<file path="src/rtl/dilithium_pkg.sv">
// Shared Dilithium constants and the tagged coefficient beat carried by the matrix/vector readers.
package dilithium_pkg;

  localparam int K               = 8;
  localparam int L               = 7;
  localparam int N               = 256;
  localparam int COEFF_WIDTH     = 24;
  localparam int Q               = 8380417;
  localparam int MATA_ADDR_WIDTH = $clog2(K * L * N);
  localparam int N_WIDTH         = $clog2(N);

  typedef enum logic [1:0] {
    IDLE,
    ISSUE,
    DRAIN
  } reader_state_t;

  typedef struct packed {
    logic [COEFF_WIDTH-1:0] coeff;
    logic [3:0]             k;
    logic [3:0]             l;
    logic [N_WIDTH-1:0]     n;
    logic                   poly_last;
    logic                   last;
  } beat_t;

  // Row base address k*L*N without a multiplier: L*N = 1792 = 2048 - 256.
  function automatic logic [MATA_ADDR_WIDTH-1:0] row_base(input logic [3:0] k);
    logic [MATA_ADDR_WIDTH:0] diff;
    diff = {k, 11'b0} - {3'b0, k, 8'b0};
    return diff[MATA_ADDR_WIDTH-1:0];
  endfunction

endpackage

</file>
<file path="src/rtl/coeff_skid_fifo.sv">
// Two-deep FIFO of tagged beats; absorbs the RAM read latency so the stream can run at full rate.
module coeff_skid_fifo
  import dilithium_pkg::*;
(
  input  logic       clk,
  input  logic       rst,
  input  logic       push,
  input  logic       pop,
  input  beat_t      wr_data,
  output beat_t      rd_data,
  output logic       full,
  output logic       empty,
  output logic [1:0] count
);

  beat_t mem [2];
  logic  wr_ptr;
  logic  rd_ptr;
  logic  do_push;
  logic  do_pop;

  assign do_pop  = pop && !empty;
  assign do_push = push && (!full || do_pop);

  always_ff @(posedge clk) begin
    if (rst) begin
      mem[0] <= '0;
      mem[1] <= '0;
      wr_ptr <= 1'b0;
      rd_ptr <= 1'b0;
      count  <= 2'd0;
    end else begin
      if (do_push) begin
        mem[wr_ptr] <= wr_data;
        wr_ptr      <= ~wr_ptr;
      end
      if (do_pop) begin
        rd_ptr <= ~rd_ptr;
      end
      case ({do_push, do_pop})
        2'b10:   count <= count + 2'd1;
        2'b01:   count <= count - 2'd1;
        default: count <= count;
      endcase
    end
  end

  assign rd_data = mem[rd_ptr];
  assign full    = (count == 2'd2);
  assign empty   = (count == 2'd0);

endmodule

</file>
<file path="src/rtl/mata_reader.sv">
// Streams matrix A out of port b of the matA RAM as tagged coefficients, whole matrix or one row.
module mata_reader
  import dilithium_pkg::*;
(
  input  logic                       clk,
  input  logic                       rst,
  input  logic                       start,
  input  logic                       row_mode,
  input  logic [3:0]                 row_k,
  output logic                       busy,
  output logic                       done,
  output logic                       we_b,
  output logic [MATA_ADDR_WIDTH-1:0] addr_b,
  output logic [COEFF_WIDTH-1:0]     din_b,
  input  logic [COEFF_WIDTH-1:0]     dout_b,
  output logic [COEFF_WIDTH-1:0]     coeff_out,
  output logic [3:0]                 k_out,
  output logic [3:0]                 l_out,
  output logic [N_WIDTH-1:0]         n_out,
  output logic                       poly_last,
  output logic                       last,
  output logic                       out_valid,
  input  logic                       out_ready
);

  reader_state_t      state;
  logic               mode_row;
  logic [3:0]         k_cnt;
  logic [3:0]         l_cnt;
  logic [N_WIDTH-1:0] n_cnt;

  logic               rd_valid;
  logic [3:0]         rd_k;
  logic [3:0]         rd_l;
  logic [N_WIDTH-1:0] rd_n;
  logic               rd_poly_last;
  logic               rd_last;

  logic       fifo_push;
  logic       fifo_pop;
  logic       fifo_full;
  logic       fifo_empty;
  logic [1:0] fifo_count;
  beat_t      fifo_in;
  beat_t      head;

  logic       n_wrap;
  logic       l_wrap;
  logic       is_final;
  logic [2:0] occupancy;
  logic       can_issue;

  assign n_wrap    = (n_cnt == N_WIDTH'(N - 1));
  assign l_wrap    = (l_cnt == 4'(L - 1));
  assign is_final  = n_wrap && l_wrap && (mode_row || (k_cnt == 4'(K - 1)));
  assign occupancy = {1'b0, fifo_count} + {2'b0, rd_valid};
  // A pop in the same cycle frees a slot, which keeps the stream at one beat per cycle.
  assign can_issue = (state == ISSUE) && ((occupancy < 3'd2) || fifo_pop);

  assign fifo_push = rd_valid;
  assign fifo_pop  = out_valid && out_ready;
  assign fifo_in   = '{coeff: dout_b, k: rd_k, l: rd_l, n: rd_n,
                       poly_last: rd_poly_last, last: rd_last};

  always_ff @(posedge clk) begin
    if (rst) begin
      state        <= IDLE;
      busy         <= 1'b0;
      done         <= 1'b0;
      addr_b       <= '0;
      mode_row     <= 1'b0;
      k_cnt        <= '0;
      l_cnt        <= '0;
      n_cnt        <= '0;
      rd_valid     <= 1'b0;
      rd_k         <= '0;
      rd_l         <= '0;
      rd_n         <= '0;
      rd_poly_last <= 1'b0;
      rd_last      <= 1'b0;
    end else begin
      done     <= 1'b0;
      rd_valid <= can_issue;
      case (state)
        IDLE: begin
          if (start && !(row_mode && (row_k >= 4'(K)))) begin
            state    <= ISSUE;
            busy     <= 1'b1;
            mode_row <= row_mode;
            addr_b   <= row_mode ? row_base(row_k) : '0;
            k_cnt    <= row_mode ? row_k : 4'd0;
            l_cnt    <= '0;
            n_cnt    <= '0;
          end
        end
        ISSUE: begin
          if (can_issue) begin
            rd_k         <= k_cnt;
            rd_l         <= l_cnt;
            rd_n         <= n_cnt;
            rd_poly_last <= n_wrap;
            rd_last      <= is_final;
            // The final address is left on addr_b; nothing reads it again.
            if (is_final) begin
              state <= DRAIN;
            end else begin
              addr_b <= addr_b + 1'b1;
              n_cnt  <= n_cnt + 1'b1;
              if (n_wrap) begin
                l_cnt <= l_wrap ? 4'd0 : l_cnt + 4'd1;
                if (l_wrap) begin
                  k_cnt <= k_cnt + 4'd1;
                end
              end
            end
          end
        end
        DRAIN: begin
          if (fifo_pop && head.last) begin
            state <= IDLE;
            busy  <= 1'b0;
            done  <= 1'b1;
          end
        end
        default: state <= IDLE;
      endcase
    end
  end

  coeff_skid_fifo u_fifo (
    .clk     (clk),
    .rst     (rst),
    .push    (fifo_push),
    .pop     (fifo_pop),
    .wr_data (fifo_in),
    .rd_data (head),
    .full    (fifo_full),
    .empty   (fifo_empty),
    .count   (fifo_count)
  );

  assign out_valid = !fifo_empty;
  assign coeff_out = head.coeff;
  assign k_out     = head.k;
  assign l_out     = head.l;
  assign n_out     = head.n;
  assign poly_last = head.poly_last;
  assign last      = head.last;
  assign we_b      = 1'b0;
  assign din_b     = '0;

endmodule

</file>
<file path="config.mk">
export PLATFORM = ihp-sg13g2
export DESIGN_NAME = mata_reader
export DESIGN_NICKNAME = d
export VERILOG_FILES = /design/src/rtl/dilithium_pkg.sv /design/src/rtl/coeff_skid_fifo.sv /design/src/rtl/mata_reader.sv
export SDC_FILE = /design/constraint.sdc
export NUM_CORES = 1
export LEC_CHECK = 0
export ABC_AREA = 1
export CORE_MARGIN = 22
export CORE_UTILIZATION = 45
export DETAILED_ROUTE_END_ITERATION = 12
export DONT_BUFFER_PORTS = 1
export PLACE_DENSITY = 0.74
export SLEW_MARGIN = 30
export SYNTH_ARGS = -nofsm -noshare
export SYNTH_HDL_FRONTEND = slang
export SYNTH_SLANG_ARGS = --single-unit
</file>
<file path="constraint.sdc">
create_clock -name clk -period 1.2 [get_ports clk]
set_input_delay 0.18 -clock clk [delete_from_list [all_inputs] [get_ports clk]]
set_output_delay 0.18 -clock clk [all_outputs]
set_load 0.05 [all_outputs]
</file>
==> results of run 1 <==
worst max-delay path, delay by kind of cell, from the launching register on:
family / cells / cell delay, ns
and+or+nand+nor: 10 / 0.72
buffers and inverters: 3 / 0.23
AOI/OAI and AO/OA: 2 / 0.13
DFF: 1 / 0.18
flip-flops by register name (all words and copies together) (netlist names), named ones only:
| register | flops |
|---|---|
| u_fifo.rd_ptr | 1 |
| fifo_push | 1 |
| state | 2 |
| u_fifo.mem | 84 |
| rd_poly_last | 1 |
| rd_last | 1 |
| rd_n | 8 |
| l_cnt | 4 |
| mode_row | 1 |
| busy | 1 |
| rd_l | 4 |
| addr_b | 14 |
| k_cnt | 4 |
| rd_k | 4 |
| u_fifo.count | 2 |
| u_fifo.wr_ptr | 1 |
| done | 1 |
| n_cnt | 8 |
where the power goes:
part	total (mW)	switching [mW]	internal, mW
Sequential	6.75	0.0666	6.69
Combinational	1.30	0.737	0.565
Clock	5.72	1.73	3.99
metal layers:
layer	wire, um	vias up
Metal4	558	0
Metal2	14490	2613
Metal5	0	-
Metal1	-	3128
Metal3	10980	74
repair_timing:
item,4_1_cts,5_1_grt
gates resized for setup,52,40
pin swaps,11,13
endpoints found under the setup margin,71,128
hold endpoints to repair,73,21
setup buffers,15,11
gates cloned,0,0
layout make-up:
class	instances	area, um2
Fill cell	1235	9090
Clock inverter	15	81.65
Tie cell	168	1219
Inverter	87	509.8
Clock buffer	49	1504
Timing Repair Buffer	201	2994
Sequential cell	143	7016
Multi-Input combinational cell	460	4580
placed cells by master (no fill, tap or decap), types with 12 or more instances in the layout:
cell and n:
tiehi 143, dfrbpq_1 137, o21ai_1 122, nand2_1 111, inv_1 99, buf_1 91, buf_8 81, a21oi_1 53
nor2_1 33, dlygate4sd3_1 29, mux2_1 28, buf_16 26, tielo 25, nand2_2 18, nand3_1 15, mux2_2 14
a21oi_2 14, buf_4 12
worst min-delay path by stage:
| stage | start | slack, ns | cells past startpoint | endpoint |
|---|---|---|---|---|
| after global placement | rst | 0.25 | 1 | done |
| after detailed placement | rst | 0.26 | 1 | rd_last |
| after global routing | rst | -0.12 | 1 | u_fifo.count[0] |
| after CTS | rst | -0.13 | 1 | u_fifo.count[1] |
| after floorplan | u_fifo.rd_ptr | 0.26 | 1 | flop |
| final | rst | -0.13 | 1 | state[0] |
logic make-up after synthesis:
kind of cell,after synthesis
DFF,143
and+or+nand+nor,221
xor gates and xnor gates,5
other,2
muxes,42
AOI/OAI and AO/OA,192
buffers and inverters,156
==> results.toml, run 1 <==
[sta]
finalHoldViolCount = 21
tns_ns = -6.439
hold_ws_ns = -0.1281
worstMarginPinSlew_ns = 0.2896
final_max_slew_viol_count = 0
fmax_ghz = 0.7280
period_share = 1.145
worst_slack_ns = -0.1736
rsz0062_at_grt = "yes"
relSlewSlack = 0.8845
skew_ns = 0.006758
drv_fanout = 1
period_minus_slack_ns = 1.374
setup_violations = 67

[floorplan]
rows = 43
pin_count = 117
core_area_um2 = 26990
dieArea_um2 = 44190
tap_cells = 0
die_w_um = 210.2
die_h_um = 210.2
initial_core_util = 0.4605

[placed_design]
place.gp.congestion = 0.5214
hpwlAfterDp_mm = 18.05
dpl_worst_slack_ns = -0.1504
port_buffers = 0
dpl.cell_count = 1008
postPlaceCellArea_um2 = 14990

[drt]
drc = 0
dr_total_vias = 5815
drtPass1Iterations = 4
routedWlPerCell_um = 23.17
viasPerCell = 5.178
drt-total-wl_mm = 26.02
drtIter0Drc = 245
antenna_left = 0

[synth]
yosysTopAreaCellShare = 0.5635
synth-xor-area-share = 0.005838
synth_simple_gate_area_frac = 0.1438
synth_comb_area_leader = "simple AND/OR/NAND/NOR gates"
synth.most_common_cell = "dfrbpq_1"
avgSynthCellArea_um2 = 16.34
synth_top_cell_by_area = "dfrbpq_1"
synth-main-ff-cell = "dfrbpq_1"
synth_common_cells = "143 x dfrbpq_1, 122 x o21ai_1, 121 x nand2_1, 86 x inv_1, 67 x a21oi_1"
yosysSeqAreaShare = 0.5635
netlist_instances = 761
synth_mux_area_frac = 0.06130
ys_warn_count = 1
synth_seq_cells = 143
synth_area_um2 = 12430
synth_cell_types = 29
synth_compound_area_frac = 0.1405
netlist_top_cells_area = "dfrbpq_1 56%, o21ai_1 8.9%, nand2_1 7.1%"

[cts]
max-clock-path-buffers = 3
cts_tree = "done"
hold_buffers = 29
cts.clk_slew.worst_paths_ns = 0.03
clk_latency_ns = 0.37
cts_buffers = 49
root_buffer = "buf_8"
cts.sinks = 143
htree_levels = 5

[setup_path]
rr_endpoint = "n_cnt[1]"
startpoint_type = "flop"
r2r_cells = 15
worstPathMaxFanout = 8
rrSetupSlack_ns = -0.17
critPathCapture = "n_cnt[1]"
slowest_stage = "dfrbpq_2"
required_ns = 1.45
arrival_ns = 1.62
timing.rr.start = "n_cnt[1]"
path_common_cell = "nand2_2"
crit_chain = "nand2_2 > nor2_2 > nand2_2 > nor2b_2 > nand2_2 > nor2b_2 > nand2_2 > nor3_2 > nand2_1 > nand2_2 > buf_8 > inv_16 > buf_16 > o21ai_1 > a21oi_1"
critPathKind = "reg2reg"
crit_path_max_incr_delay_ns = 0.18
endpoint_kind = "flop"
worstSetupStartpoint = "n_cnt[1]"

[global_route]
first_global_vias = 6008
grt_use_metal3 = 0.1209
grt_max_degree = 26
grt.busiest_layer = "Metal2"
grt_pass1_wl_mm = 39.43
antenna_found_initial = 0
metal2_usage = 0.1915
grt-ovfl-total = 0
use_metal4 = 0.002502
grt_usage = 0.07671

[power]
total_leakage_power_nw = 728.4
p_per_area_nw_per_um2 = 769.3
peakVddDrop_uv = 20970
p_total_mw = 13.77

[status]
failed_checks = "hold timing, fanout limit, setup timing"
status = "finished, violations left"

[final_layout]
final_cell_area_um2 = 17900
drive_above_1_share = 0.1834
antenna_cells = 0
area_growth_pct = 44.02
layout.nets = 1143
final_util = 0.6633
layout.cells.non_filler = 1123

[min_path]
worstHoldPathType = "in2reg"

[job]
maxCapViolCount = 0
Power figures use the tool's default switching activity.
==> run 2, diff against run 1 <==
--- a/config.mk
+++ b/config.mk
@@ -11,6 +11,7 @@
 export DETAILED_ROUTE_END_ITERATION = 12
 export DONT_BUFFER_PORTS = 1
 export PLACE_DENSITY = 0.74
+export SETUP_SLACK_MARGIN = 0.1
 export SLEW_MARGIN = 30
 export SYNTH_ARGS = -nofsm -noshare
 export SYNTH_HDL_FRONTEND = slang
==> results.toml, run 2 (same netlist as run 1, synthesis figures left out) <==
[cts]
cts.sinks = 143
max-clock-path-buffers = 3
clk_latency_ns = 0.37
cts.clk_slew.worst_paths_ns = 0.03
cts_tree = "done"
cts_buffers = 49
htree_levels = 5
hold_buffers = 27
root_buffer = "buf_8"

[final_layout]
reg_top3 = "u_fifo.mem (84), addr_b (14)"
antenna_cells = 0
layout_commonest_cell = "tiehi"
regMostFlops = "u_fifo.mem"
layout.cells.non_filler = 1126
final_cell_mix = "143 x tiehi, 136 x dfrbpq_1, 122 x o21ai_1"
area_growth_pct = 45.93
layout.nets = 1146
largest_reg_flops = 84
final_util = 0.6721
drive_above_1_share = 0.2069

[floorplan]
core_area_um2 = 26990
rows = 43
dieArea_um2 = 44190
initial_core_util = 0.4605
tap_cells = 0
die_w_um = 210.2
pin_count = 117
die_h_um = 210.2

[placed_design]
dpl.cell_count = 1008
port_buffers = 0
dpl_worst_slack_ns = -0.1504
hpwlAfterDp_mm = 18.05
place.gp.congestion = 0.5214

[status]
failed_checks = "hold timing, fanout limit, setup timing"
status = "finished, violations left"

[setup_path]
endpoint_kind = "flop"
r2r_cells = 15
rrSetupSlack_ns = -0.22
slowest_stage = "dfrbpq_2"
arrival_ns = 1.67
crit_family = "simple AND/OR/NAND/NOR gates"
timing.rr.start = "n_cnt[0]"
crit_chain = "nand2_2 > nor2_2 > nand2_2 > nor2b_2 > nand2_2 > nor2b_2 > nand2_2 > buf_1 > nand2_1 > nor2b_2 > nand2_2 > buf_8 > buf_1 > nor2b_1 > nor2_1"
startpoint_type = "flop"
critPathCapture = "k_cnt[3]"
crit_path_max_incr_delay_ns = 0.18
path_depth = 15
rr_endpoint = "k_cnt[3]"
worstSetupStartpoint = "n_cnt[0]"
path_common_cell = "nand2_2"
worst-path-buf-inv = 3
critPathKind = "reg2reg"
required_ns = 1.45
worstPathMaxFanout = 8

[drt]
route.metal3.wl_mm = 10.95
viasPerCell = 5.176
drtIter0Drc = 239
dr_total_vias = 5828
wl_metal4_um = 468
drt-total-wl_mm = 26.02
antenna_left = 0
drc = 0
routedWlPerCell_um = 23.11
drtPass1Iterations = 6
metal2_length_mm = 14.60

[sta]
period_share = 1.181
hold_ws_ns = -0.1274
worst_slack_ns = -0.2178
skew_ns = 0.007693
tns_ns = -7.283
rsz0062_at_grt = "yes"
relSlewSlack = 0.8803
drv_fanout = 1
fmax_ghz = 0.7053
period_minus_slack_ns = 1.418
final_max_slew_viol_count = 0
finalHoldViolCount = 21
setup_violations = 73
worstMarginPinSlew_ns = 0.3001

[global_route]
grt_usage = 0.07778
first_global_vias = 6017
antenna_found_initial = 0
grt_pass1_wl_mm = 39.89
grt_max_degree = 26
grt-ovfl-total = 0

[min_path]
worstHoldPathType = "in2reg"

[job]
maxCapViolCount = 0

[power]
peakVddDrop_uv = 7640
p_per_area_nw_per_um2 = 761.3
total_leakage_power_nw = 719.2
## run 2: changes by cell type in the layout (fill, tap and decap cells not counted), sizes merged
| cell | before | now |
|---|---|---|
| buf | 221 | 226 |
| dlygate4sd3 | 29 | 27 |
## run 2: worst min path at each step
| stage | start | to | slack, ns | depth (start not counted) |
|---|---|---|---|---|
| 3_5_place_dp | rst | rd_last | 0.26 | 1 |
| 6_report | rst | rd_last | -0.13 | 1 |
| 4_1_cts | rst | u_fifo.count[1] | -0.13 | 1 |
| 5_1_grt | rst | rd_last | -0.12 | 1 |
| 2_1_floorplan | u_fifo.rd_ptr | flop | 0.26 | 1 |
| 3_3_place_gp | rst | done | 0.25 | 1 |
## run 2: routing by layer
layer   part of all wire  global-route usage
Metal2              0.56              0.1967
Metal3              0.42              0.1212
Metal4             0.018            0.001901
Metal5                 0                   0
## run 2: what timing repair did
action                     4_1_cts  5_1_grt
setup endpoints to repair      142      157
resized for setup               69       70
pin swaps                       11       14
setup buffers                   16       11
hold endpoints to repair        73       21
## run 2: worst register-to-register path, stage delays in order, from the launching register on
cell	delay [ns]
dfrbpq_2	0.18
nand2_2	0.06
nor2_2	0.08
nand2_2	0.07
nor2b_2	0.07
nand2_2	0.08
nor2b_2	0.07
nand2_2	0.07
buf_1	0.09
nand2_1	0.04
nor2b_2	0.15
nand2_2	0.09
buf_8	0.10
buf_1	0.07
nor2b_1	0.06
nor2_1	0.03
## run 2: layout make-up
type | instances | area (um2)
multi-input cells | 460 | 4645
fillers | 1218 | 8852
flip-flops and latches | 143 | 7018
repair buffers | 204 | 3153
clock buffers | 49 | 1504
clock inverters | 15 | 81.65
inverters | 87 | 520.7
tie cells | 168 | 1219
## run 2: metrics by stage
| stage | total power, mW | instance area (um2) |
|---|---|---|
| detailed placement | 7.823 | 14990 |
| floorplan | 7.551 | 13790 |
| global route | 14.21 | 18140 |
| finish | 13.81 | 18140 |
| global placement | 7.800 | 14990 |
| CTS | 13.71 | 17550 |
## run 2: report_power, final
group          switching (mW)  internal [mW]  total, mW
sequential             0.0672           6.69       6.76
combinational           0.752          0.597       1.35
clock                    1.72           3.98       5.71
total                    2.54           11.3       13.8
==> run 3, diff against run 2 <==
--- a/config.mk
+++ b/config.mk
@@ -7,11 +7,12 @@
 export LEC_CHECK = 0
 export ABC_AREA = 1
 export CORE_MARGIN = 22
-export CORE_UTILIZATION = 45
+export CORE_UTILIZATION = 35
 export DETAILED_ROUTE_END_ITERATION = 12
 export DONT_BUFFER_PORTS = 1
-export PLACE_DENSITY = 0.74
+export PLACE_DENSITY = 0.61
 export SETUP_SLACK_MARGIN = 0.1
+export SKIP_CTS_REPAIR_TIMING = 1
 export SLEW_MARGIN = 30
 export SYNTH_ARGS = -nofsm -noshare
 export SYNTH_HDL_FRONTEND = slang
==> results.toml, run 3 (same netlist as run 1, synthesis figures left out) <==
[status]
status = "finished, violations left"
failed_checks = "hold timing, fanout limit, setup timing"

[final_layout]
layout.nets = 1149
layout_commonest_cell = "tiehi"
regMostFlops = "u_fifo.mem"
layout.cells.non_filler = 1129
final_cell_mix = "143 x tiehi, 134 x dfrbpq_1, 122 x o21ai_1"
area_growth_pct = 43.29
antenna_cells = 0
drive_above_1_share = 0.1895
reg_top3 = "u_fifo.mem (84), addr_b (14)"
largest_reg_flops = 84

[sta]
hold_ws_ns = -0.1300
relSlewSlack = 0.8855
rsz0062_at_grt = "yes"
drv_fanout = 1
finalHoldViolCount = 21
worst_slack_ns = -0.1208
skew_ns = 0.02071
period_minus_slack_ns = 1.321
worstMarginPinSlew_ns = 0.2871
setup_violations = 70
period_share = 1.101
final_max_slew_viol_count = 0
fmax_ghz = 0.7571

[cts]
htree_levels = 5
root_buffer = "buf_8"
cts_tree = "done"
cts_buffers = 49
max-clock-path-buffers = 3
clk_latency_ns = 0.38
cts.sinks = 143
cts.clk_slew.worst_paths_ns = 0.03

[min_path]
min_delay_path_depth = 1
holdPathEnd = "u_fifo.count[1]"
worstHoldStart = "rst"
worstHoldPathType = "in2reg"

[setup_path]
crit_chain = "nand2_2 > nor2_2 > nand2_2 > nor2b_2 > nand2_2 > nor2b_2 > nand2_2 > nor3_2 > nand2_1 > nand2_2 > buf_8 > inv_8 > buf_8 > o21ai_1 > a21oi_1"
startpoint_type = "flop"
path_common_cell = "nand2_2"
endpoint_kind = "flop"
rr_endpoint = "addr_b[10]"
critPathKind = "reg2reg"
crit_path_max_incr_delay_ns = 0.18
timing.rr.start = "n_cnt[1]"
crit_family = "simple AND/OR/NAND/NOR gates"
r2r_cells = 15
worst-path-buf-inv = 3
required_ns = 1.44
slowest_stage = "dfrbpq_2"
arrival_ns = 1.56
worstPathMaxFanout = 7
rrSetupSlack_ns = -0.12

[floorplan]
die_h_um = 232.5
die_w_um = 232.5
dieArea_um2 = 54040
pin_count = 117
rows = 49
initial_core_util = 0.3567
core_area_um2 = 34850
tap_cells = 0

[power]
p_clk_frac = 0.416
peakVddDrop_uv = 12630
p_int_mw = 11.22
power_frac_seq = 0.492
power.switching_mw = 2.513
p_sw_frac = 0.1830
p_per_area_nw_per_um2 = 770.9
total_leakage_power_nw = 1194
share_comb_of_total_power = 0.092

[global_route]
grt_usage = 0.06100
grt_pass1_wl_mm = 38.28
antenna_found_initial = 0
grt-ovfl-total = 0
first_global_vias = 5884
grt_max_degree = 26

[job]
maxCapViolCount = 0

[drt]
routedWlPerCell_um = 22.39
drtPass1Iterations = 6
antenna_left = 0
dr_total_vias = 5633
drc = 0
viasPerCell = 4.989
drt-total-wl_mm = 25.28
drtIter0Drc = 153

[placed_design]
dpl.cell_count = 1023
port_buffers = 0
place.gp.congestion = 0.5249
dpl_worst_slack_ns = -0.1463
hpwlAfterDp_mm = 18.55
## run 3: cell count changes in the layout (fill, tap and decap cells not counted), moves of 3 or more
| cell | previous run | this run |
|---|---|---|
| buf_8 | 88 | 73 |
| buf_4 | 12 | 19 |
| mux2_1 | 27 | 31 |
| buf_2 | 13 | 16 |
| buf_1 | 86 | 96 |
| a21oi_2 | 19 | 7 |
| mux2_2 | 15 | 11 |
| a21oi_1 | 48 | 60 |
## run 3: worst max-delay path by stage
stage | startpoint | end | cells after the start
after CTS | flop | l_out[0] | 3
after global placement | n_cnt[0] | l_cnt[1] | 15
final | n_cnt[1] | addr_b[10] | 15
after floorplan | addr_b[1] | addr_b[13] | 10
after global routing | n_cnt[1] | n_cnt[1] | 15
after detailed placement | n_cnt[0] | addr_b[0] | 15
## run 3: metrics by stage
step	setup TNS (ns)	utilization	cell area, um2	power [mW]
floorplan	-4.026	-	13790	7.551
CTS	-11.03	0.4753	16570	13.55
global route	-9.453	0.5111	17810	14.18
finish	-3.800	0.5111	17810	13.73
detailed placement	-4.220	0.4298	14980	7.818
global placement	-2.743	0.4298	14980	7.804
## run 3: worst register-to-register path, delay by kind of cell (launching register included)
family	cells	stage delay [ns]
AO/OA/AOI/OAI	2	0.14
buffers and inverters	3	0.23
flip-flops	1	0.18
AND/OR/NAND/NOR	10	0.66
## run 3: layer usage
metal / vias to the layer above / routed length [um] / global-route usage
Metal2: 2466 / 14050 / 0.1488
Metal3: 30 / 11090 / 0.1002
Metal1: 3137 / - / -
Metal4: 0 / 141 / 0.0001618
Metal5: - / 0 / 0
## run 3: area by class of cell
| type | instances | area [um2] |
|---|---|---|
| Fill cell | 1982 | 17040 |
| Multi-Input combinational cell | 460 | 4565 |
| Clock buffer | 49 | 1504 |
| Tie cell | 168 | 1219 |
| Timing Repair Buffer | 207 | 2910 |
| Sequential cell | 143 | 7022 |
| Inverter | 87 | 511.7 |
| Clock inverter | 15 | 81.65 |
## run 3: power groups by stage
stage                     Sequential (mW)  Combinational [mW]  Clock [mW]
after floorplan                      6.84               0.710           0
after global placement               6.80                1.01           0
after detailed placement             6.80                1.02           0
after CTS                            6.75                1.02        5.78
after global routing                 6.76                1.38        6.04
final                                6.75                1.27        5.71
